[config.mk]
export PLATFORM = asap7
export DESIGN_NAME = dtw_query_writer_flat
export DESIGN_NICKNAME = d
export VERILOG_FILES = /design/src/rtl/dtw_query_writer_pkg.sv /design/src/rtl/dtw_query_writer_if.sv /design/src/rtl/dtw_query_writer.sv /design/src/flat_wrapper.sv
export SDC_FILE = /design/constraint.sdc
export NUM_CORES = 1
export LEC_CHECK = 0
export ABC_AREA = 1
export BUFFER_PORTS_ARGS = -buffer_cell BUFx2_ASAP7_75t_R
export CORE_ASPECT_RATIO = 1.1
export CORE_MARGIN = 1
export CORE_UTILIZATION = 40
export CORNER = TC
export DETAILED_ROUTE_END_ITERATION = 10
export HOLD_SLACK_MARGIN = 5.0
export PLACE_DENSITY = 0.68
export SLEW_MARGIN = 20
export SYNTH_ARGS = -nofsm -noshare
export SYNTH_HDL_FRONTEND = slang
export SYNTH_SLANG_ARGS = --single-unit
export TNS_END_PERCENT = 1
[constraint.sdc]
# times in ps, capacitances in fF
create_clock -name clk -period 440 [get_ports clk]
set_input_delay 66 -clock clk [delete_from_list [all_inputs] [get_ports clk]]
set_output_delay 66 -clock clk [all_outputs]
set_load 1 [all_outputs]
[src/rtl/dtw_query_writer_pkg.sv]
// Shared definitions for the DTW query writer: FSM encodings, frame layout
// constants and the sample zero-extension helper.
package dtw_query_writer_pkg;

  typedef enum logic [2:0] {
    ST_IDLE  = 3'd0,
    ST_HDR   = 3'd1,
    ST_DATA  = 3'd2,
    ST_PAD   = 3'd3,
    ST_DRAIN = 3'd4,
    ST_DONE  = 3'd5
  } wr_state_e;

  localparam int HDR_WORDS  = 1;
  localparam int FIFO_WIDTH = 32;

  // Keeps the low 'width' bits of a raw word and clears everything above.
  function automatic logic [31:0] zext_sample(input logic [31:0] raw, input int unsigned width);
    logic [31:0] mask;
    if (width >= 32) mask = '1;
    else             mask = (32'h1 << width) - 32'h1;
    return raw & mask;
  endfunction

endpackage

[src/rtl/dtw_query_writer_if.sv]
// Raw-sample stream in and source-FIFO write port out, bundled for the writer.
// master = the query writer, slave = the environment (DMA stream + FIFO).
interface dtw_query_writer_if #(
  parameter int AXIS_WIDTH = 32
);
  logic [AXIS_WIDTH-1:0] s_axis_tdata;
  logic                  s_axis_tvalid;
  logic                  s_axis_tready;
  logic                  s_axis_tlast;
  logic                  fifo_wren;
  logic                  fifo_full;
  logic [31:0]           fifo_data;

  modport master (
    input  s_axis_tdata, s_axis_tvalid, s_axis_tlast, fifo_full,
    output s_axis_tready, fifo_wren, fifo_data
  );

  modport slave (
    output s_axis_tdata, s_axis_tvalid, s_axis_tlast, fifo_full,
    input  s_axis_tready, fifo_wren, fifo_data
  );
endinterface

[src/rtl/dtw_query_writer.sv]
// Frames one raw-sample packet into a query (id word + SQG_SIZE samples) for the
// DTW source FIFO, padding short packets and draining long ones.
module dtw_query_writer
  import dtw_query_writer_pkg::*;
#(
  parameter int              WIDTH      = 16,
  parameter int              AXIS_WIDTH = 32,
  parameter int              SQG_SIZE   = 250,
  parameter logic [WIDTH-1:0] PAD_VALUE = '0
) (
  input  logic                clk,
  input  logic                rst,
  input  logic                enable,
  input  logic                qid_load,
  input  logic [31:0]         qid_init,
  dtw_query_writer_if.master  bus,
  output logic                busy,
  output logic                query_done,
  output logic [31:0]         n_queries,
  output logic [31:0]         n_padded,
  output logic [31:0]         n_truncated
);

  localparam int CNT_W = $clog2(SQG_SIZE + 1);
  localparam logic [CNT_W-1:0] LAST_IDX = CNT_W'(SQG_SIZE - 1);

  wr_state_e              state_q, state_d;
  logic [CNT_W-1:0]       cnt_q, cnt_d;
  logic [31:0]            qid_q, qid_d;
  logic [31:0]            n_queries_q, n_queries_d;
  logic [31:0]            n_padded_q, n_padded_d;
  logic [31:0]            n_truncated_q, n_truncated_d;

  logic                   tready;
  logic                   wren;
  logic [FIFO_WIDTH-1:0]  wdata;
  logic [31:0]            beat_low;
  logic                   handshake;

  if (AXIS_WIDTH >= 32) begin : g_wide_beat
    assign beat_low = bus.s_axis_tdata[31:0];
  end else begin : g_narrow_beat
    assign beat_low = 32'(bus.s_axis_tdata);
  end

  assign handshake = bus.s_axis_tvalid && tready;

  // FIFO writes are decided in the same cycle they are issued, so the stall
  // on fifo_full has to be folded into every write and every tready.
  always_comb begin
    state_d       = state_q;
    cnt_d         = cnt_q;
    qid_d         = qid_q;
    n_queries_d   = n_queries_q;
    n_padded_d    = n_padded_q;
    n_truncated_d = n_truncated_q;
    tready        = 1'b0;
    wren          = 1'b0;
    wdata         = '0;

    unique case (state_q)
      ST_IDLE: begin
        if (qid_load)    qid_d   = qid_init;
        else if (enable) state_d = ST_HDR;
      end
      ST_HDR: begin
        if (!bus.fifo_full) begin
          wren    = 1'b1;
          wdata   = qid_q;
          cnt_d   = '0;
          state_d = ST_DATA;
        end
      end
      ST_DATA: begin
        tready = !bus.fifo_full;
        if (handshake) begin
          wren  = 1'b1;
          wdata = zext_sample(beat_low, WIDTH);
          cnt_d = cnt_q + CNT_W'(1);
          if (cnt_q == LAST_IDX) begin
            if (bus.s_axis_tlast) begin
              state_d = ST_DONE;
            end else begin
              state_d       = ST_DRAIN;
              n_truncated_d = n_truncated_q + 32'd1;
            end
          end else if (bus.s_axis_tlast) begin
            state_d    = ST_PAD;
            n_padded_d = n_padded_q + 32'd1;
          end
        end
      end
      ST_PAD: begin
        if (!bus.fifo_full) begin
          wren  = 1'b1;
          wdata = zext_sample(32'(PAD_VALUE), WIDTH);
          cnt_d = cnt_q + CNT_W'(1);
          if (cnt_q == LAST_IDX) state_d = ST_DONE;
        end
      end
      ST_DRAIN: begin
        tready = 1'b1;
        if (handshake && bus.s_axis_tlast) state_d = ST_DONE;
      end
      ST_DONE: begin
        qid_d       = qid_q + 32'd1;
        n_queries_d = n_queries_q + 32'd1;
        state_d     = ST_IDLE;
      end
      default: state_d = ST_IDLE;
    endcase
  end

  always_ff @(posedge clk) begin
    if (rst) begin
      state_q       <= ST_IDLE;
      cnt_q         <= '0;
      qid_q         <= '0;
      n_queries_q   <= '0;
      n_padded_q    <= '0;
      n_truncated_q <= '0;
    end else begin
      state_q       <= state_d;
      cnt_q         <= cnt_d;
      qid_q         <= qid_d;
      n_queries_q   <= n_queries_d;
      n_padded_q    <= n_padded_d;
      n_truncated_q <= n_truncated_d;
    end
  end

  assign bus.s_axis_tready = tready;
  assign bus.fifo_wren     = wren;
  assign bus.fifo_data     = wdata;

  assign busy        = (state_q != ST_IDLE);
  assign query_done  = (state_q == ST_DONE);
  assign n_queries   = n_queries_q;
  assign n_padded    = n_padded_q;
  assign n_truncated = n_truncated_q;

endmodule

[src/flat_wrapper.sv]
// flat-port wrapper written by rule: the top's interface ports become plain ports
module dtw_query_writer_flat import dtw_query_writer_pkg::*;
#(
  parameter int              WIDTH      = 16,
  parameter int              AXIS_WIDTH = 32,
  parameter int              SQG_SIZE   = 250,
  parameter logic [WIDTH-1:0] PAD_VALUE = '0
)
  (clk, rst, enable, qid_load, qid_init, busy, query_done, n_queries, n_padded, n_truncated, bus_s_axis_tdata, bus_s_axis_tvalid, bus_s_axis_tlast, bus_fifo_full, bus_s_axis_tready, bus_fifo_wren, bus_fifo_data);
  dtw_query_writer_if #(.AXIS_WIDTH(AXIS_WIDTH)) bus_i ();
  input  logic clk;
  input  logic rst;
  input  logic enable;
  input  logic qid_load;
  input  logic [31:0] qid_init;
  output logic busy;
  output logic query_done;
  output logic [31:0] n_queries;
  output logic [31:0] n_padded;
  output logic [31:0] n_truncated;
  input wire logic [$bits(bus_i.s_axis_tdata)-1:0] bus_s_axis_tdata;
  input wire logic [$bits(bus_i.s_axis_tvalid)-1:0] bus_s_axis_tvalid;
  input wire logic [$bits(bus_i.s_axis_tlast)-1:0] bus_s_axis_tlast;
  input wire logic [$bits(bus_i.fifo_full)-1:0] bus_fifo_full;
  output wire logic [$bits(bus_i.s_axis_tready)-1:0] bus_s_axis_tready;
  output wire logic [$bits(bus_i.fifo_wren)-1:0] bus_fifo_wren;
  output wire logic [$bits(bus_i.fifo_data)-1:0] bus_fifo_data;
  assign bus_i.s_axis_tdata = bus_s_axis_tdata;
  assign bus_i.s_axis_tvalid = bus_s_axis_tvalid;
  assign bus_i.s_axis_tlast = bus_s_axis_tlast;
  assign bus_i.fifo_full = bus_fifo_full;
  assign bus_s_axis_tready = bus_i.s_axis_tready;
  assign bus_fifo_wren = bus_i.fifo_wren;
  assign bus_fifo_data = bus_i.fifo_data;
  dtw_query_writer #(.WIDTH(WIDTH), .AXIS_WIDTH(AXIS_WIDTH), .SQG_SIZE(SQG_SIZE), .PAD_VALUE(PAD_VALUE)) u_core (.clk(clk), .rst(rst), .enable(enable), .qid_load(qid_load), .qid_init(qid_init), .bus(bus_i), .busy(busy), .query_done(query_done), .n_queries(n_queries), .n_padded(n_padded), .n_truncated(n_truncated));
endmodule
[asap7_excerpts/config.mk]
# Some lines of asap7/config.mk
# A value set with ?= is a default, which the design's own settings replace.
export DONT_USE_CELLS          = *x1p*_ASAP7* *xp*_ASAP7*
export DONT_USE_CELLS          += SDF* ICG*
export PLACE_DENSITY ?= 0.60
export MIN_ROUTING_LAYER       ?= M2
export MIN_CLK_ROUTING_LAYER   ?= M4
export MAX_ROUTING_LAYER       ?= M7
[asap7_excerpts/tech.lef]
# Some lines of asap7/lef/asap7_tech_1x_201209.lef
LAYER M1
  TYPE ROUTING ;
  DIRECTION VERTICAL ;
  PITCH 0.036 ;
  WIDTH 0.018 ;
END M1
LAYER M2
  TYPE ROUTING ;
  DIRECTION HORIZONTAL ;
  WIDTH 0.018 ;
  PITCH 0.045 0.036 ;
END M2
LAYER M3
  TYPE ROUTING ;
  DIRECTION VERTICAL ;
  PITCH 0.036 ;
  WIDTH 0.018 ;
END M3
LAYER M4
  TYPE ROUTING ;
  DIRECTION HORIZONTAL ;
  PITCH 0.048 ;
  WIDTH 0.024 ;
END M4
LAYER M5
  TYPE ROUTING ;
  DIRECTION VERTICAL ;
  PITCH 0.048 ;
  WIDTH 0.024 ;
END M5
LAYER M6
  TYPE ROUTING ;
  DIRECTION HORIZONTAL ;
  PITCH 0.064 ;
  WIDTH 0.032 ;
END M6
LAYER M7
  TYPE ROUTING ;
  DIRECTION VERTICAL ;
  PITCH 0.064 ;
  WIDTH 0.032 ;
  TYPE ROUTING ;
  DIRECTION VERTICAL ;
END M7
# Some lines of asap7/lef/asap7sc7p5t_28_R_1x_220121a.lef
SITE asap7sc7p5t
  CLASS CORE ;
  SIZE 0.054 BY 0.270 ;
END asap7sc7p5t
[asap7_excerpts/setRC.tcl]
# Some lines of asap7/setRC.tcl
# Resistance in kohm and capacitance in fF, per um of wire. Final timing uses extracted values instead.
set_layer_rc -layer M2 -resistance 4.62311E-02 -capacitance 1.84542E-01
set_layer_rc -layer M3 -resistance 3.63251E-02 -capacitance 1.53955E-01
set_layer_rc -layer M4 -resistance 2.03083E-02 -capacitance 1.89434E-01
set_layer_rc -layer M5 -resistance 1.93005E-02 -capacitance 1.71593E-01
set_layer_rc -layer M6 -resistance 1.18619E-02 -capacitance 1.76146E-01
set_layer_rc -layer M7 -resistance 1.25311E-02 -capacitance 1.47030E-01
set_wire_rc -signal -resistance 3.23151E-02 -capacitance 1.73323E-01
set_wire_rc -clock -resistance 5.13971E-02 -capacitance 1.44549E-01
[asap7_excerpts/cells.lib]
/* An excerpt, not the whole library; the values are those that the flow read. It holds, for a
   selection of cell families, the type with the most instances after synthesis of the first run.
   Some cells of the worst setup path after layout of the first run are included. Some of that
   path's arcs have their delay table, with only the index points near the path's slews and loads.
   Of an arc's conditions, only those that set its delay on the path are kept. Units and nominal
   conditions, the same in each file, are given once. Everything else is left out. */
/* asap7/lib/NLDM/asap7sc7p5t_AO_RVT_TT_nldm_211120.lib.gz */
library (asap7sc7p5t_AO_RVT_TT_nldm_211120) {
  delay_model : table_lookup;
  capacitive_load_unit (1,ff);
  leakage_power_unit : "1pW";
  time_unit : "1ps";
  voltage_unit : "1V";
  nom_temperature : 25;
  nom_voltage : 0.7;
  operating_conditions (PVT_0P7V_25C) {
    process : 1;
    temperature : 25;
    voltage : 0.7;
  }
  lu_table_template (delay_template_7x7_x1) {
    variable_1 : input_net_transition;
    variable_2 : total_output_net_capacitance;
  }
  cell (AOI22x1_ASAP7_75t_R) {
    area : 0.1458;
    pin (Y) {
      direction : output;
      function : "(!A1 * !B1) + (!A1 * !B2) + (!A2 * !B1) + (!A2 * !B2)";
      timing () {
        related_pin : "A1";
        timing_sense : negative_unate;
        timing_type : combinational;
        when : "(A2 * !B1 * B2)";
        cell_fall (delay_template_7x7_x1) {
          index_1 ("40, 80, 160");
          index_2 ("0.72, 1.44");
          values ( \
            "13.5818, 16.5979", \
            "17.251, 21.2281", \
            "21.8957, 27.2972" \
          );
        }
      }
    }
    pin (A1) {
      direction : input;
      capacitance : 1.07125;
      rise_capacitance : 1.07125;
      fall_capacitance : 1.05369;
    }
    pin (A2) {
      direction : input;
      capacitance : 1.20547;
      rise_capacitance : 1.20541;
      fall_capacitance : 1.20547;
    }
    pin (B1) {
      direction : input;
      capacitance : 0.977455;
      rise_capacitance : 0.977455;
      fall_capacitance : 0.976512;
    }
    pin (B2) {
      direction : input;
      capacitance : 1.12135;
      rise_capacitance : 1.10734;
      fall_capacitance : 1.12135;
    }
  }
}
/* asap7/lib/NLDM/asap7sc7p5t_INVBUF_RVT_TT_nldm_220122.lib.gz */
library (asap7sc7p5t_INVBUF_RVT_TT_nldm_211120) {
  lu_table_template (delay_template_7x7_x1) {
    variable_1 : input_net_transition;
    variable_2 : total_output_net_capacitance;
  }
  cell (BUFx2_ASAP7_75t_R) {
    area : 0.0729;
    pin (Y) {
      direction : output;
      function : "A";
      timing () {
        related_pin : "A";
        timing_sense : positive_unate;
        timing_type : combinational;
        cell_rise (delay_template_7x7_x1) {
          index_1 ("5, 10, 20");
          index_2 ("1.44, 2.88");
          values ( \
            "17.1391, 20.4947", \
            "18.9382, 22.2233", \
            "22.2077, 25.515" \
          );
        }
      }
    }
    pin (A) {
      direction : input;
      capacitance : 0.534279;
      rise_capacitance : 0.534279;
      fall_capacitance : 0.53423;
    }
  }
  cell (BUFx3_ASAP7_75t_R) {
    area : 0.08748;
    pin (Y) {
      direction : output;
      function : "A";
      timing () {
        related_pin : "A";
        timing_sense : positive_unate;
        timing_type : combinational;
        cell_rise (delay_template_7x7_x1) {
          index_1 ("80, 160");
          index_2 ("11.52, 23.04");
          values ( \
            "47.4627, 62.842", \
            "57.2867, 72.6131" \
          );
        }
      }
    }
    pin (A) {
      direction : input;
      capacitance : 0.62959;
      rise_capacitance : 0.62959;
      fall_capacitance : 0.629566;
    }
  }
  cell (INVx1_ASAP7_75t_R) {
    area : 0.04374;
    leakage_power () {
      value : 51.1588;
    }
    pin (Y) {
      direction : output;
      function : "!A";
      timing () {
        related_pin : "A";
        timing_sense : negative_unate;
        timing_type : combinational;
        cell_rise (delay_template_7x7_x1) {
          index_1 ("20, 40");
          index_2 ("0.72, 1.44");
          values ( \
            "11.5932, 15.2686", \
            "15.6899, 20.6986" \
          );
        }
      }
    }
    pin (A) {
      direction : input;
      capacitance : 0.619928;
      rise_capacitance : 0.619928;
      fall_capacitance : 0.619647;
    }
  }
  cell (INVx2_ASAP7_75t_R) {
    area : 0.05832;
    pin (Y) {
      direction : output;
      function : "!A";
      timing () {
        related_pin : "A";
        timing_sense : negative_unate;
        timing_type : combinational;
        cell_rise (delay_template_7x7_x1) {
          index_1 ("40, 80");
          index_2 ("1.44, 2.88, 5.76");
          values ( \
            "14.8689, 20.0835, 27.8112", \
            "20.0249, 27.2426, 38.1003" \
          );
        }
      }
    }
    pin (A) {
      direction : input;
      capacitance : 1.19281;
      rise_capacitance : 1.19281;
      fall_capacitance : 1.19161;
    }
  }
}
/* asap7/lib/NLDM/asap7sc7p5t_SEQ_RVT_TT_nldm_220123.lib */
library (asap7sc7p5t_SEQ_RVT_TT_nldm_220123) {
  lu_table_template (delay_template_7x7) {
    variable_1 : input_net_transition;
    variable_2 : total_output_net_capacitance;
  }
  cell (DFFHQNx2_ASAP7_75t_R) {
    area : 0.30618;
    pin (QN) {
      direction : output;
      function : "IQN";
      timing () {
        related_pin : "CLK";
        timing_sense : non_unate;
        timing_type : rising_edge;
        cell_fall (delay_template_7x7) {
          index_1 ("5, 10, 20, 40");
          index_2 ("5.76, 11.52, 23.04");
          values ( \
            "72.3888, 86.116, 108.148", \
            "74.138, 87.8668, 109.908", \
            "77.445, 91.1746, 113.219", \
            "83.1076, 96.8401, 118.874" \
          );
        }
      }
    }
    pin (CLK) {
      direction : input;
      capacitance : 0.474859;
      rise_capacitance : 0.474859;
      fall_capacitance : 0.474516;
    }
    pin (D) {
      direction : input;
      capacitance : 0.559029;
      rise_capacitance : 0.559029;
      fall_capacitance : 0.555874;
    }
    ff (IQN,IQNN) {
      clocked_on : "CLK";
      next_state : "!D";
    }
  }
}
/* asap7/lib/NLDM/asap7sc7p5t_SIMPLE_RVT_TT_nldm_211120.lib.gz */
library (asap7sc7p5t_SIMPLE_RVT_TT_nldm_211120) {
  lu_table_template (delay_template_7x7_x1) {
    variable_1 : input_net_transition;
    variable_2 : total_output_net_capacitance;
  }
  cell (AND5x2_ASAP7_75t_R) {
    area : 0.2916;
    pin (Y) {
      direction : output;
      function : "(A * B * C * D * E)";
      timing () {
        related_pin : "A";
        timing_sense : positive_unate;
        timing_type : combinational;
        cell_rise (delay_template_7x7_x1) {
          index_1 ("20, 40");
          index_2 ("5.76, 11.52, 23.04");
          values ( \
            "44.4316, 57.5527, 81.3121", \
            "49.6439, 62.7657, 86.5564" \
          );
        }
      }
    }
    pin (A) {
      direction : input;
      capacitance : 0.997415;
      rise_capacitance : 0.99156;
      fall_capacitance : 0.997415;
    }
    pin (B) {
      direction : input;
      capacitance : 0.948971;
      rise_capacitance : 0.948971;
      fall_capacitance : 0.914831;
    }
    pin (C) {
      direction : input;
      capacitance : 0.977818;
      rise_capacitance : 0.977818;
      fall_capacitance : 0.94302;
    }
    pin (D) {
      direction : input;
      capacitance : 0.947618;
      rise_capacitance : 0.947618;
      fall_capacitance : 0.90668;
    }
    pin (E) {
      direction : input;
      capacitance : 0.934934;
      rise_capacitance : 0.934934;
      fall_capacitance : 0.895598;
    }
  }
  cell (NAND2x1_ASAP7_75t_R) {
    area : 0.08748;
    leakage_power () {
      value : 91.2355;
    }
    pin (Y) {
      direction : output;
      function : "(!A) + (!B)";
    }
    pin (A) {
      direction : input;
      capacitance : 0.990183;
      rise_capacitance : 0.990183;
      fall_capacitance : 0.953971;
    }
    pin (B) {
      direction : input;
      capacitance : 0.990331;
      rise_capacitance : 0.988843;
      fall_capacitance : 0.990331;
    }
  }
  cell (NOR2x1_ASAP7_75t_R) {
    area : 0.08748;
    leakage_power () {
      value : 82.0628;
    }
    pin (Y) {
      direction : output;
      function : "(!A * !B)";
    }
    pin (A) {
      direction : input;
      capacitance : 1.00136;
      rise_capacitance : 0.963743;
      fall_capacitance : 1.00136;
    }
    pin (B) {
      direction : input;
      capacitance : 1.01718;
      rise_capacitance : 1.01718;
      fall_capacitance : 1.01471;
    }
  }
}
Cells and area after synthesis of the first run, for the excerpt's cell types
- cells by type (cell type ; count ; area of all instances (um^2)):
    INVx1 ; 205 ; 8.967
    NOR2x1 ; 175 ; 15.309
    NAND2x1 ; 147 ; 12.860
    BUFx2 ; 27 ; 1.968
    AOI22x1 ; 25 ; 3.645
    INVx2 ; 11 ; 0.642
    BUFx3 ; 9 ; 0.787
    AND5x2 ; 1 ; 0.292
    types not in the excerpt (31) ; 713 ; 103.810
    total ; 1313 ; 148.279

Worst setup path after layout of the first run, arc by arc
Loads are pin plus wire capacitance. Wire resistance can move a delay away from a plain table lookup.
- path type: reg-to-output
- launch clock arrival: 85.8 ps
- arc by arc (cell type ; arc ; transitions ; input wire delay (ps) ; input transition (ps) ; load capacitance (fF) ; cell delay (ps)):
    DFFHQNx2 ; CLK -> QN ; rise -> fall ; 0.0 ; 15.7 ; 6.22 ; 76.9
    INVx2 ; A -> Y ; fall -> rise ; 0.4 ; 42.9 ; 4.36 ; 24.5
    AND5x2 ; A -> Y ; rise -> rise ; 0.4 ; 30.4 ; 15.77 ; 67.1
    BUFx3 ; A -> Y ; rise -> rise ; 2.3 ; 83.3 ; 14.44 ; 49.7
    AOI22x1 ; A1 -> Y ; rise -> fall ; 4.1 ; 52.4 ; 0.65 ; 14.4
    INVx1 ; A -> Y ; fall -> rise ; 0.0 ; 21.2 ; 0.74 ; 11.9
    BUFx2 ; A -> Y ; rise -> rise ; 0.1 ; 12.8 ; 1.37 ; 19.7
- data arrival time: 357.5 ps
- data required time: 374.0 ps
- path slack: 16.5 ps

==> summary.txt, run 1 <==
Setup path
  • Kind of critical path: flop to output port
  • Reg-to-Reg Start: u_core.state_q[0]$_SDFFE_PP0P_
  • Critical Path AT: between 300 and 400 ps
  • Worst path max stage delay: between 70 and 80 ps
  • Worst path cell trace: INVx2 -> AND5x2 -> BUFx3 -> AOI22x1 -> INVx1 -> BUFx2
  • Crit path max fanout: 12
  • Crit. Startpoint: u_core.state_q[1]$_SDFFE_PP0P_
  • CP max stage cell: DFFHQNx2
  • R2R depth: 10
  • Setup crit start kind: flop
  • Reg-to-reg endpoint: u_core.n_queries[11]$_SDFFE_PP0P_
  • Worst R2R Setup Slack: about 87 ps
  • CP Capture Type: output port
  • Required @ worst endpoint: around 370 ps
  • Critical Path Sink: bus_fifo_data[12]

Floorplan
  • Starting Density: between 40% and 50%
  • Ports: 203
  • Full die area: ~450 um2
  • Rows: 74
  • Core box area: between 300 and 400 um2
  • Die width: roughly 20 um
  • Die Y: 22.2 um

Detailed routing
  • Post-DR vias/cell: ~6.7
  • Post-Route WL: around 3300 um
  • M3 routed WL: between 1500 and 2000 um
  • Via Count: 11203
  • Wire per inst: just under 2 um
  • Routed M4 length: ~260 um
  • Initial drt markers: between 100 and 150
  • DRC viols: 0
  • WL M2: ~1300 um
  • Routed Antenna Nets: 0
  • First drt pass iteration count: 4

STA
  • Minimum clock period after layout: 424 ps
  • Worst hold margin: about 16 ps
  • Final Cycle Share: between 90 and 100%
  • Final Max Tran Viols: 0
  • Clock skew: a little under 6 ps
  • Slew HR: 30.4%
  • Setup_tns: 0 ps
  • # setup viols final: 0
  • Hold Violations, Final: 0
  • Max frequency: approximately 2.4 GHz
  • Unrepaired setup endpoints after global routing: no
  • Worst-Margin Slew: approximately 220 ps

Global routing
  • Total track usage: ~9.0%
  • First-pass GRT wire length: about 5200 um
  • Grt ovf: 0
  • Largest net degree at the start of global routing: 42
  • Vias in the first global route: around 11000

Synth
  • Synthesized area per cell: ~0.11 um2
  • Seq cells post-synth: approximately 140
  • Post-Syn Instances: 1313
  • Synth Cell Area: 148 um2
  • Syn_nets: 1384
  • Ys Warns: 1
  • Register area share after synthesis: between 20% and 30%
  • Synth unique cells: 39

Power and ir drop
  • Psw: around 340 uW
  • Internal power: 784 uW
  • Max VDD drop: about 2.7 mV
  • Clock power frac: slightly above 40%
  • Reg power frac: roughly two fifths
  • Combinational Power Share: between 20% and 30%
  • Pwr dens: between 6000 and 7000 nW/um2
  • Static Leak: roughly 0.16 uW
  • Sw frac: between 30% and 40%

Clock tree
  • Setup Fix Bufs, Post-CTS: 0
  • Clock Latency Late Sink: about 87 ps
  • TritonCTS buffer count: 17
  • CTS tree: built
  • Clock sink count: 139
  • Worst-path clk slew: 16 ps
  • Clk buf depth: 2
  • Root buf cell: BUFx4
  • CTS HTree Levels: 4

Finish
  • Most common cell after layout, fill and taps aside: INVx1
  • Final core occ: approximately 47%
  • Number of diodes: 0
  • Layout cell share with drive strength beyond 1: 29.5%
  • Syn-to-layout area delta: 15.5%
  • Layout Nets: 1572
  • Most frequent cells in the layout: INVx1 (204), BUFx2 (196), NOR2x1 (174)
  • Non-filler cells, final: 1662

Placement
  • Port Buffers: around 190
  • Post-detail-place hpwl: between 2000 and 3000 um
  • Post-Place Cells: between 1500 and 2000
  • Routability congestion estimate: roughly 0.57

Run status
  • Status: completed

Run
  • Max cap viols: 0

Worst hold path
  • HP Class: primary input to flop
==> worst min path at each step <==
stage | from | to | cells after the start
after detailed placement | u_core.n_queries[18]$_SDFFE_PP0P_ | u_core.n_queries[18]$_SDFFE_PP0P_ | 1
after CTS | qid_init[1] | u_core.qid_q[1]$_SDFFE_PP0P_ | 2
after global routing | qid_init[3] | u_core.qid_q[3]$_SDFFE_PP0P_ | 4
after global placement | u_core.n_queries[18]$_SDFFE_PP0P_ | u_core.n_queries[18]$_SDFFE_PP0P_ | 1
after floorplan | u_core.n_queries[18]$_SDFFE_PP0P_ | u_core.n_queries[18]$_SDFFE_PP0P_ | 1
final | qid_init[19] | u_core.qid_q[19]$_SDFFE_PP0P_ | 4
==> power groups by stage <==
stage	clock [uW]	combinational [uW]	sequential [uW]
3_5_place_dp	0	231	445
2_1_floorplan	0	200	438
5_1_grt	473	245	433
3_3_place_gp	0	229	444
4_1_cts	462	233	433
6_report	456	233	433
==> final cells by class <==
class / instances / area (um2)
repair buffers: 213 / 15.9
clock buffers: 24 / 5.73
fillers: 1966 / 195
clock inverters: 8 / 0.700
flip-flops and latches: 139 / 40.6
inverters: 220 / 9.93
well taps: 148 / 4.32
multi-input cells: 910 / 94.0
==> synthesized netlist by cell type <==
master,instances,area share [%]
AOI221x1,1,0.14
AND4x1,12,0.83
BUFx3,9,0.53
OA21x2,51,3.5
AND3x1,98,5.8
AND3x2,1,0.069
AOI21x1,97,7.6
NAND2x1,147,8.7
NAND2x2,8,0.79
INVx1,205,6.0
AND3x4,1,0.14
NOR2x1,175,10
AND2x2,76,4.5
INVx4,1,0.059
INVx2,11,0.43
OA211x2,3,0.24
AO22x1,3,0.27
OR4x1,8,0.55
AOI211x1,4,0.47
DFFHQNx1,139,27
NOR3x1,15,1.6
INVx3,3,0.15
AO221x1,1,0.098
AOI22x1,25,2.5
NOR3x2,3,0.59
NAND3x2,3,0.59
AO32x1,1,0.079
NAND3x1,17,1.8
NOR2x2,14,1.4
BUFx2,27,1.3
OR3x1,26,1.5
BUFx4f,2,0.16
AO21x2,1,0.069
BUFx6f,6,0.59
AND5x2,1,0.20
AND2x4,1,0.098
AO21x1,42,2.5
OAI21x1,56,4.4
XOR2x2,19,2.1
==> critical path: cells and delay by family (launching register included) <==
kind,cells,cell delay [ps]
buffers and inverters,4,106
AOI/OAI and AO/OA,1,14
and+or+nand+nor,1,67
DFF,1,77
==> state kept, by name (all words and copies together), names as in the netlist <==
| name | flops |
|---|---|
| u_core.qid_q | 32 |
| u_core.n_truncated | 32 |
| u_core.state_q | 3 |
| u_core.n_padded | 32 |
| u_core.n_queries | 32 |
| u_core.cnt_q | 8 |
==> through the flow <==
step	power, uW	cell area [um2]	setup WS, ps
after floorplan	638	148	119
after global placement	674	164	82.7
after detailed placement	675	164	78.3
after CTS	1130	171	5.27
after global routing	1150	171	0.461
final	1120	171	16.5
==> repair_timing <==
item                       4_1_cts  5_1_grt
hold endpoints to repair        10        1
gates resized for setup          4        1
setup endpoints to repair       12       12
hold buffers                    10        1
gates cloned                     0        0
pin swaps                        0        1
==> cells by family after synthesis <==
kind of cell    after synthesis  share of synthesized area [%]
compound gates              285                           21.8
simple gates                606                           39.5
xor+xnor                     19                           2.06
buf+inv                     264                           9.29
flops                       139                           27.3
==> layer usage <==
layer  vias to the layer above  share of wire (%)  track usage [%]
M7                           -                  0                0
M6                           0                  0                0
M5                           0                4.1             3.12
M4                         116                8.0             2.67
M3                         479                 48             18.0
M2                        6019                 39             19.9
M1                        4589                  -                -
Note: power is estimated with default switching activity, not from simulation.
==> run 2, diff against run 1 <==
--- a/config.mk
+++ b/config.mk
@@ -5,7 +5,6 @@
 export SDC_FILE = /design/constraint.sdc
 export NUM_CORES = 1
 export LEC_CHECK = 0
-export ABC_AREA = 1
 export BUFFER_PORTS_ARGS = -buffer_cell BUFx2_ASAP7_75t_R
 export CORE_ASPECT_RATIO = 1.1
 export CORE_MARGIN = 1
@@ -13,7 +12,7 @@
 export CORNER = TC
 export DETAILED_ROUTE_END_ITERATION = 10
 export HOLD_SLACK_MARGIN = 5.0
-export PLACE_DENSITY = 0.68
+export PLACE_DENSITY = 0.69
 export SLEW_MARGIN = 20
 export SYNTH_ARGS = -nofsm -noshare
 export SYNTH_HDL_FRONTEND = slang
==> summary.txt, run 2 <==
Run status
  • Status: completed (unchanged)

Detailed routing
  • Post-Route WL: 3070 um (was 3290 um)
  • Wire per inst: 2.27 um (was 1.98 um)
  • Initial drt markers: 265 (was 126)
  • Post-DR vias/cell: 7.64 (was 6.74)
  • DRC viols: 0 (unchanged)
  • First drt pass iteration count: 4 (unchanged)
  • Routed Antenna Nets: 0 (unchanged)
  • Via Count: 10333 (was 11203)

Synth
  • Most frequent cells after synthesis: INVx1 (148), DFFHQNx1 (139), OR3x1 (68), OR4x1 (68), AND3x1 (66) (was INVx1 (205), NOR2x1 (175), NAND2x1 (147))
  • Synth Cell Area: 127 um2 (was 148 um2)
  • Post-Syn Instances: 1052 (was 1313)
  • Top cells by area, synth: DFFHQNx1 (32%), OR4x1 (5.5%), INVx1 (5.1%) (was DFFHQNx1 (27%), NOR2x1 (10%), NAND2x1 (8.7%))
  • Largest area contributor in the netlist: DFFHQNx1 (unchanged)
  • Top cell type's share of synthesized area: 31.9% (was 27.3%)
  • Ys Warns: 1 (unchanged)
  • Synthesized area per cell: 0.121 um2 (was 0.113 um2)
  • Count leader, synth: INVx1 (unchanged)
  • Post-synth top flop: DFFHQNx1 (unchanged)
  • Async SR Flop Fraction: 0% (unchanged)
  • Synth unique cells: 40 (was 39)
  • Syn_nets: 1123 (was 1384)
  • Register area share after synthesis: 31.9% (was 27.3%)
  • Seq cells post-synth: 139 (unchanged)

Finish
  • FILL cells: 1619 (was 1966)
  • Most common cell after layout, fill and taps aside: BUFx2 (was INVx1)
  • Number of diodes: 0 (unchanged)
  • Layout Nets: 1274 (was 1572)
  • Non-filler cells, final: 1352 (was 1662)
  • Syn-to-layout area delta: 16.2% (was 15.5%)
  • Most frequent cells in the layout: BUFx2 (187), INVx1 (147), DFFHQNx1 (138) (was INVx1 (204), BUFx2 (196), NOR2x1 (174))
  • Layout cell share with drive strength beyond 1: 36.3% (was 29.5%)

Power and ir drop
  • Pwr dens: 7650 nW/um2 (was 6550 nW/um2)
  • Combinational Power Share: 19.9% (was 20.8%)
  • Max VDD drop: 2.47 mV (was 2.67 mV)
  • Sw frac: 29.4% (was 30.1%)
  • Static Leak: 0.140 uW (was 0.156 uW)
  • Internal power: 798 uW (was 784 uW)
  • Psw: 332 uW (was 338 uW)
  • Reg power frac: 39.2% (was 38.6%)
  • Clock power frac: 40.9% (was 40.6%)

STA
  • Final Cycle Share: 96.4% (was 96.3%)
  • Slew HR: 49.2% (was 30.4%)
  • Minimum clock period after layout: 424 ps (about the same)
  • Worst-Margin Slew: 162 ps (was 223 ps)
  • Final Max Tran Viols: 0 (unchanged)
  • Max frequency: 2.36 GHz (about the same)
  • Unrepaired setup endpoints after global routing: no (unchanged)
  • Setup_tns: 0 ps (unchanged)
  • # setup viols final: 0 (unchanged)
  • Clock skew: 6.52 ps (was 5.78 ps)
  • Hold Violations, Final: 0 (unchanged)

Floorplan
  • Die width: 19.0 um (was 20.4 um)
  • Core box area: 311 um2 (was 366 um2)
  • Ports: 203 (unchanged)
  • Full die area: 393 um2 (was 452 um2)
  • Starting Density: 40.9% (was 40.5%)
  • Rows: 68 (was 74)
  • Die Y: 20.7 um (was 22.2 um)

Global routing
  • Largest net degree at the start of global routing: 50 (was 42)
  • Grt ovf: 0 (unchanged)
  • First-pass GRT wire length: 4750 um (was 5220 um)
  • Vias in the first global route: 9568 (was 10802)
  • Total track usage: 9.26% (was 8.97%)

Clock tree
  • Worst-path clk slew: 17 ps (was 16 ps)
  • TritonCTS buffer count: 17 (unchanged)
  • Clock Latency Late Sink: 87 ps (about the same)
  • Clk buf depth: 2 (unchanged)
  • Clock sink count: 139 (unchanged)
  • Root buf cell: BUFx4 (unchanged)
  • Setup Fix Bufs, Post-CTS: 0 (unchanged)
  • CTS HTree Levels: 4 (unchanged)
  • CTS tree: built (unchanged)

Setup path
  • Kind of critical path: flop to output port (unchanged)
  • CP Capture Type: output port (unchanged)
  • Required @ worst endpoint: 374 ps (about the same)
  • Setup crit start kind: flop (unchanged)
  • Crit path max fanout: 13 (was 12)
  • Critical Path AT: 358 ps (about the same)

Worst hold path
  • HP Class: primary input to flop (unchanged)

Placement
  • Post-detail-place hpwl: 2250 um (was 2520 um)
  • Post-Place Cells: 1319 (was 1619)
  • Port Buffers: 186 (unchanged)
  • Routability congestion estimate: 0.578 (was 0.571)

Run
  • Max cap viols: 0 (unchanged)
[run 2: path summary, 6_finish.rpt]
path	startpoint	end	cells past startpoint	slack (ps)
min	qid_init[4]	u_core.qid_q[4]$_SDFFE_PP0P_	4	19
max	u_core.state_q[2]$_SDFFE_PP0P_	bus_fifo_wren	6	16
max reg2reg	u_core.cnt_q[3]$_SDFFE_PP0P_	u_core.n_padded[26]$_SDFFE_PP0P_	5	74
min reg2reg	u_core.qid_q[1]$_SDFFE_PP0P_	u_core.qid_q[1]$_SDFFE_PP0P_	1	62
[run 2: power groups by stage]
| stage | registers [uW] | clock network [uW] | logic [uW] |
|---|---|---|---|
| floorplan | 447 | 0 | 186 |
| detailed placement | 455 | 0 | 224 |
| CTS | 443 | 465 | 225 |
| finish | 443 | 462 | 225 |
| global placement | 456 | 0 | 222 |
| global route | 444 | 478 | 237 |
[run 2: worst max-delay path: stages (launching register included)]
cell,delay [ps]
DFFHQNx1,65
BUFx3,40
NAND2x1,23
OR3x1,60
AND2x2,42
INVx1,16
BUFx2,22
[run 2: logic make-up (layout without fill, tap and decap cells)]
| kind of cell | Yosys count | after routing | share of synthesized area (%) |
|---|---|---|---|
| compound gates | 220 | 220 | 21.1 |
| simple gates | 446 | 446 | 33.9 |
| xor+xnor | 30 | 30 | 3.79 |
| flops | 139 | 139 | 31.9 |
| buf+inv | 217 | 381 | 9.36 |
[run 2: cell type report]
type,instances,area (um2),share of cell area (%)
clock buffers,24,5.64,3.82
clock inverters,8,1.34,0.908
inverters,151,6.68,4.52
multi-input cells,696,74.9,50.6
flip-flops and latches,139,40.5,27.4
well taps,136,3.97,2.68
repair buffers,198,14.8,9.99
[run 2: stage by stage]
| step | area, um2 | hold WS, ps | total power (uW) | utilization (%) | setup slack, ps |
|---|---|---|---|---|---|
| after CTS | 148 | 15.6 | 1130 | 47.5 | 10.4 |
| final | 148 | 19.1 | 1130 | 47.5 | 15.8 |
| after global routing | 148 | 13.7 | 1160 | 47.5 | 0.405 |
| after detailed placement | 141 | 61.3 | 679 | 45.2 | 75.7 |
| after floorplan | 127 | 58.4 | 633 | - | 120 |
| after global placement | 141 | 62.4 | 678 | 45.2 | 77.2 |
[run 2: layer usage]
metal	track usage, %	vias to the layer above	routed length [um]
M1	-	4034	-
M2	20.6	5526	1160
M3	18.5	628	1480
M4	2.82	145	289
M5	3.29	0	141
M6	0	0	0
M7	0	-	0
[run 2: repair_timing]
action / in CTS / in global routing
hold endpoints to repair: 1 / 0
setup endpoints to repair: 25 / 3
hold buffers: 1 / 0
resized for setup: 2 / 1
==> run 3, diff against run 2 <==
--- a/config.mk
+++ b/config.mk
@@ -6,13 +6,15 @@
 export NUM_CORES = 1
 export LEC_CHECK = 0
 export BUFFER_PORTS_ARGS = -buffer_cell BUFx2_ASAP7_75t_R
+export CELL_PAD_IN_SITES_DETAIL_PLACEMENT = 1
+export CELL_PAD_IN_SITES_GLOBAL_PLACEMENT = 2
 export CORE_ASPECT_RATIO = 1.1
 export CORE_MARGIN = 1
-export CORE_UTILIZATION = 40
+export CORE_UTILIZATION = 38
 export CORNER = TC
 export DETAILED_ROUTE_END_ITERATION = 10
 export HOLD_SLACK_MARGIN = 5.0
-export PLACE_DENSITY = 0.69
+export PLACE_DENSITY = 0.94
 export SLEW_MARGIN = 20
 export SYNTH_ARGS = -nofsm -noshare
 export SYNTH_HDL_FRONTEND = slang
==> summary.txt, run 3 (same netlist as run 2, synthesis figures left out) <==
Run status
  • Status: completed (unchanged)

STA
  • Worst hold margin: 17.8 ps (was 19.1 ps)
  • Final Max Tran Viols: 0 (unchanged)
  • Worst setup margin: 19.5 ps (was 15.8 ps)
  • Clock skew: 5.89 ps (was 6.52 ps)
  • Max frequency: 2.38 GHz (was 2.36 GHz)
  • Minimum clock period after layout: 421 ps (was 424 ps)
  • Worst-Margin Slew: 188 ps (was 162 ps)
  • Unrepaired setup endpoints after global routing: no (unchanged)
  • Hold Violations, Final: 0 (unchanged)
  • # setup viols final: 0 (unchanged)
  • Slew HR: 41.3% (was 49.2%)
  • Final Cycle Share: 95.6% (was 96.4%)
  • Setup_tns: 0 ps (unchanged)

Setup path
  • CP Capture Type: output port (unchanged)
  • Setup crit start kind: flop (unchanged)
  • Required @ worst endpoint: 374 ps (about the same)
  • CP dominant cell by count: BUFx3
  • Crit path max fanout: 24 (was 13)
  • Kind of critical path: flop to output port (unchanged)
  • CP max stage cell: DFFHQNx2 (was DFFHQNx1)
  • Critical Path AT: 355 ps (was 358 ps)
  • Worst path max stage delay: 80 ps (was 65 ps)
  • Worst path cell trace: BUFx3 -> OR3x1 -> INVx1 -> BUFx3 -> BUFx2 (was BUFx3 -> NAND2x1 -> OR3x1 -> AND2x2 -> INVx1 -> BUFx2)

Detailed routing
  • First drt pass iteration count: 4 (unchanged)
  • Post-DR vias/cell: 7.55 (was 7.64)
  • Post-Route WL: 3250 um (was 3070 um)
  • Initial drt markers: 248 (was 265)
  • Routed Antenna Nets: 0 (unchanged)
  • Via Count: 10259 (was 10333)
  • DRC viols: 0 (unchanged)
  • Wire per inst: 2.39 um (was 2.27 um)

Floorplan
  • Ports: 203 (unchanged)
  • Die width: 19.4 um (was 19.0 um)
  • Core box area: 329 um2 (was 311 um2)
  • Starting Density: 38.7% (was 40.9%)
  • Rows: 70 (was 68)
  • Die Y: 21.2 um (was 20.7 um)
  • Full die area: 412 um2 (was 393 um2)

Finish
  • Layout cell share with drive strength beyond 1: 36.6% (was 36.3%)
  • Number of diodes: 0 (unchanged)
  • Non-filler cells, final: 1358 (was 1352)
  • FILL cells: 2188 (was 1619)
  • Layout Nets: 1276 (was 1274)
  • Final core occ: 45.0% (was 47.5%)
  • Most common cell after layout, fill and taps aside: BUFx2 (unchanged)
  • Most frequent cells in the layout: BUFx2 (187), INVx1 (145), DFFHQNx1 (137) (was BUFx2 (187), INVx1 (147), DFFHQNx1 (138))
  • Syn-to-layout area delta: 16.4% (was 16.2%)

Placement
  • Post-Place Cells: 1325 (was 1319)
  • Pre-CTS setup slack: 51.6 ps (was 75.7 ps)
  • Port Buffers: 186 (unchanged)
  • Routability congestion estimate: 0.564 (was 0.578)
  • Post-detail-place hpwl: 2420 um (was 2250 um)

Global routing
  • First-pass GRT wire length: 5100 um (was 4750 um)
  • Grt ovf: 0 (unchanged)
  • Total track usage: 9.54% (was 9.26%)
  • Vias in the first global route: 10179 (was 9568)
  • Largest net degree at the start of global routing: 70 (was 50)

Clock tree
  • Worst-path clk slew: 17 ps (about the same)
  • Clock sink count: 139 (unchanged)
  • CTS tree: built (unchanged)
  • CTS HTree Levels: 4 (unchanged)
  • Root buf cell: BUFx4 (unchanged)
  • TritonCTS buffer count: 17 (unchanged)
  • Clock Latency Late Sink: 87 ps (about the same)
  • Clk buf depth: 2 (unchanged)

Power and ir drop
  • Max VDD drop: 2.60 mV (was 2.47 mV)
  • Pwr dens: 7410 nW/um2 (was 7650 nW/um2)
  • Static Leak: 0.139 uW (was 0.140 uW)

Run
  • Max cap viols: 0 (unchanged)

Worst hold path
  • HP Class: primary input to flop (unchanged)
run 3: changes by cell type in the layout (fill, tap and decap cells not counted), moves of 2 or more:
cell / before / now
BUFx6f: 3 / 1
INVx2: 3 / 5
BUFx24: 4 / 2
BUFx3: 8 / 12
CKINVDCx5p33: 1 / 3
INVx1: 147 / 145
run 3: per-stage QoR:
| step | instance area, um2 | total power, uW |
|---|---|---|
| finish | 148 | 1100 |
| CTS | 148 | 1100 |
| floorplan | 127 | 633 |
| detailed placement | 141 | 681 |
| global placement | 141 | 678 |
| global route | 148 | 1130 |
run 3: final timing paths:
path / from / end / depth (start not counted) / slack [ps]
worst min-delay path: qid_init[4] / u_core.qid_q[4]$_SDFFE_PP0P_ / 4 / 18
worst max-delay path: u_core.state_q[2]$_SDFFE_PP0P_ / query_done / 5 / 19
worst min register to register: u_core.qid_q[1]$_SDFFE_PP0P_ / u_core.qid_q[1]$_SDFFE_PP0P_ / 1 / 62
worst max register to register: u_core.cnt_q[3]$_SDFFE_PP0P_ / u_core.n_padded[26]$_SDFFE_PP0P_ / 5 / 76
run 3: timing repair:
action                                  in CTS  in global routing
endpoints found under the hold margin        1                  0
endpoints found under the setup margin      25                 25
hold buffers                                 1                  0
gates resized for setup                      4                  1
setup buffers                                0                  0
run 3: cell type report:
class / instances / area, um2 / area share [%]
Multi-Input combinational cell: 696 / 74.8 / 50.6
Sequential cell: 139 / 40.6 / 27.4
Timing Repair Buffer: 200 / 14.8 / 10.0
Inverter: 151 / 6.71 / 4.53
Clock buffer: 21 / 4.65 / 3.14
Tap cell: 140 / 4.08 / 2.76
Clock inverter: 11 / 2.36 / 1.60
run 3: where the power goes:
| part | switching (uW) | internal [uW] |
|---|---|---|
| sequential | 31.7 | 412 |
| combinational | 124 | 101 |
| clock | 185 | 242 |
run 3: critical path, delay by kind of cell (launching register included):
kind	cells	cell delay, ps
buffers and inverters	4	148
and+or+nand+nor	1	35
DFF	1	80
run 3: per-layer routing:
layer / routed length, um / up-vias / global-route usage (%)
M1: - / 4037 / -
M2: 1240 / 5555 / 20.4
M3: 1620 / 525 / 20.0
M4: 256 / 142 / 2.75
M5: 135 / 0 / 3.16
M6: 0 / 0 / 0
M7: 0 / - / 0
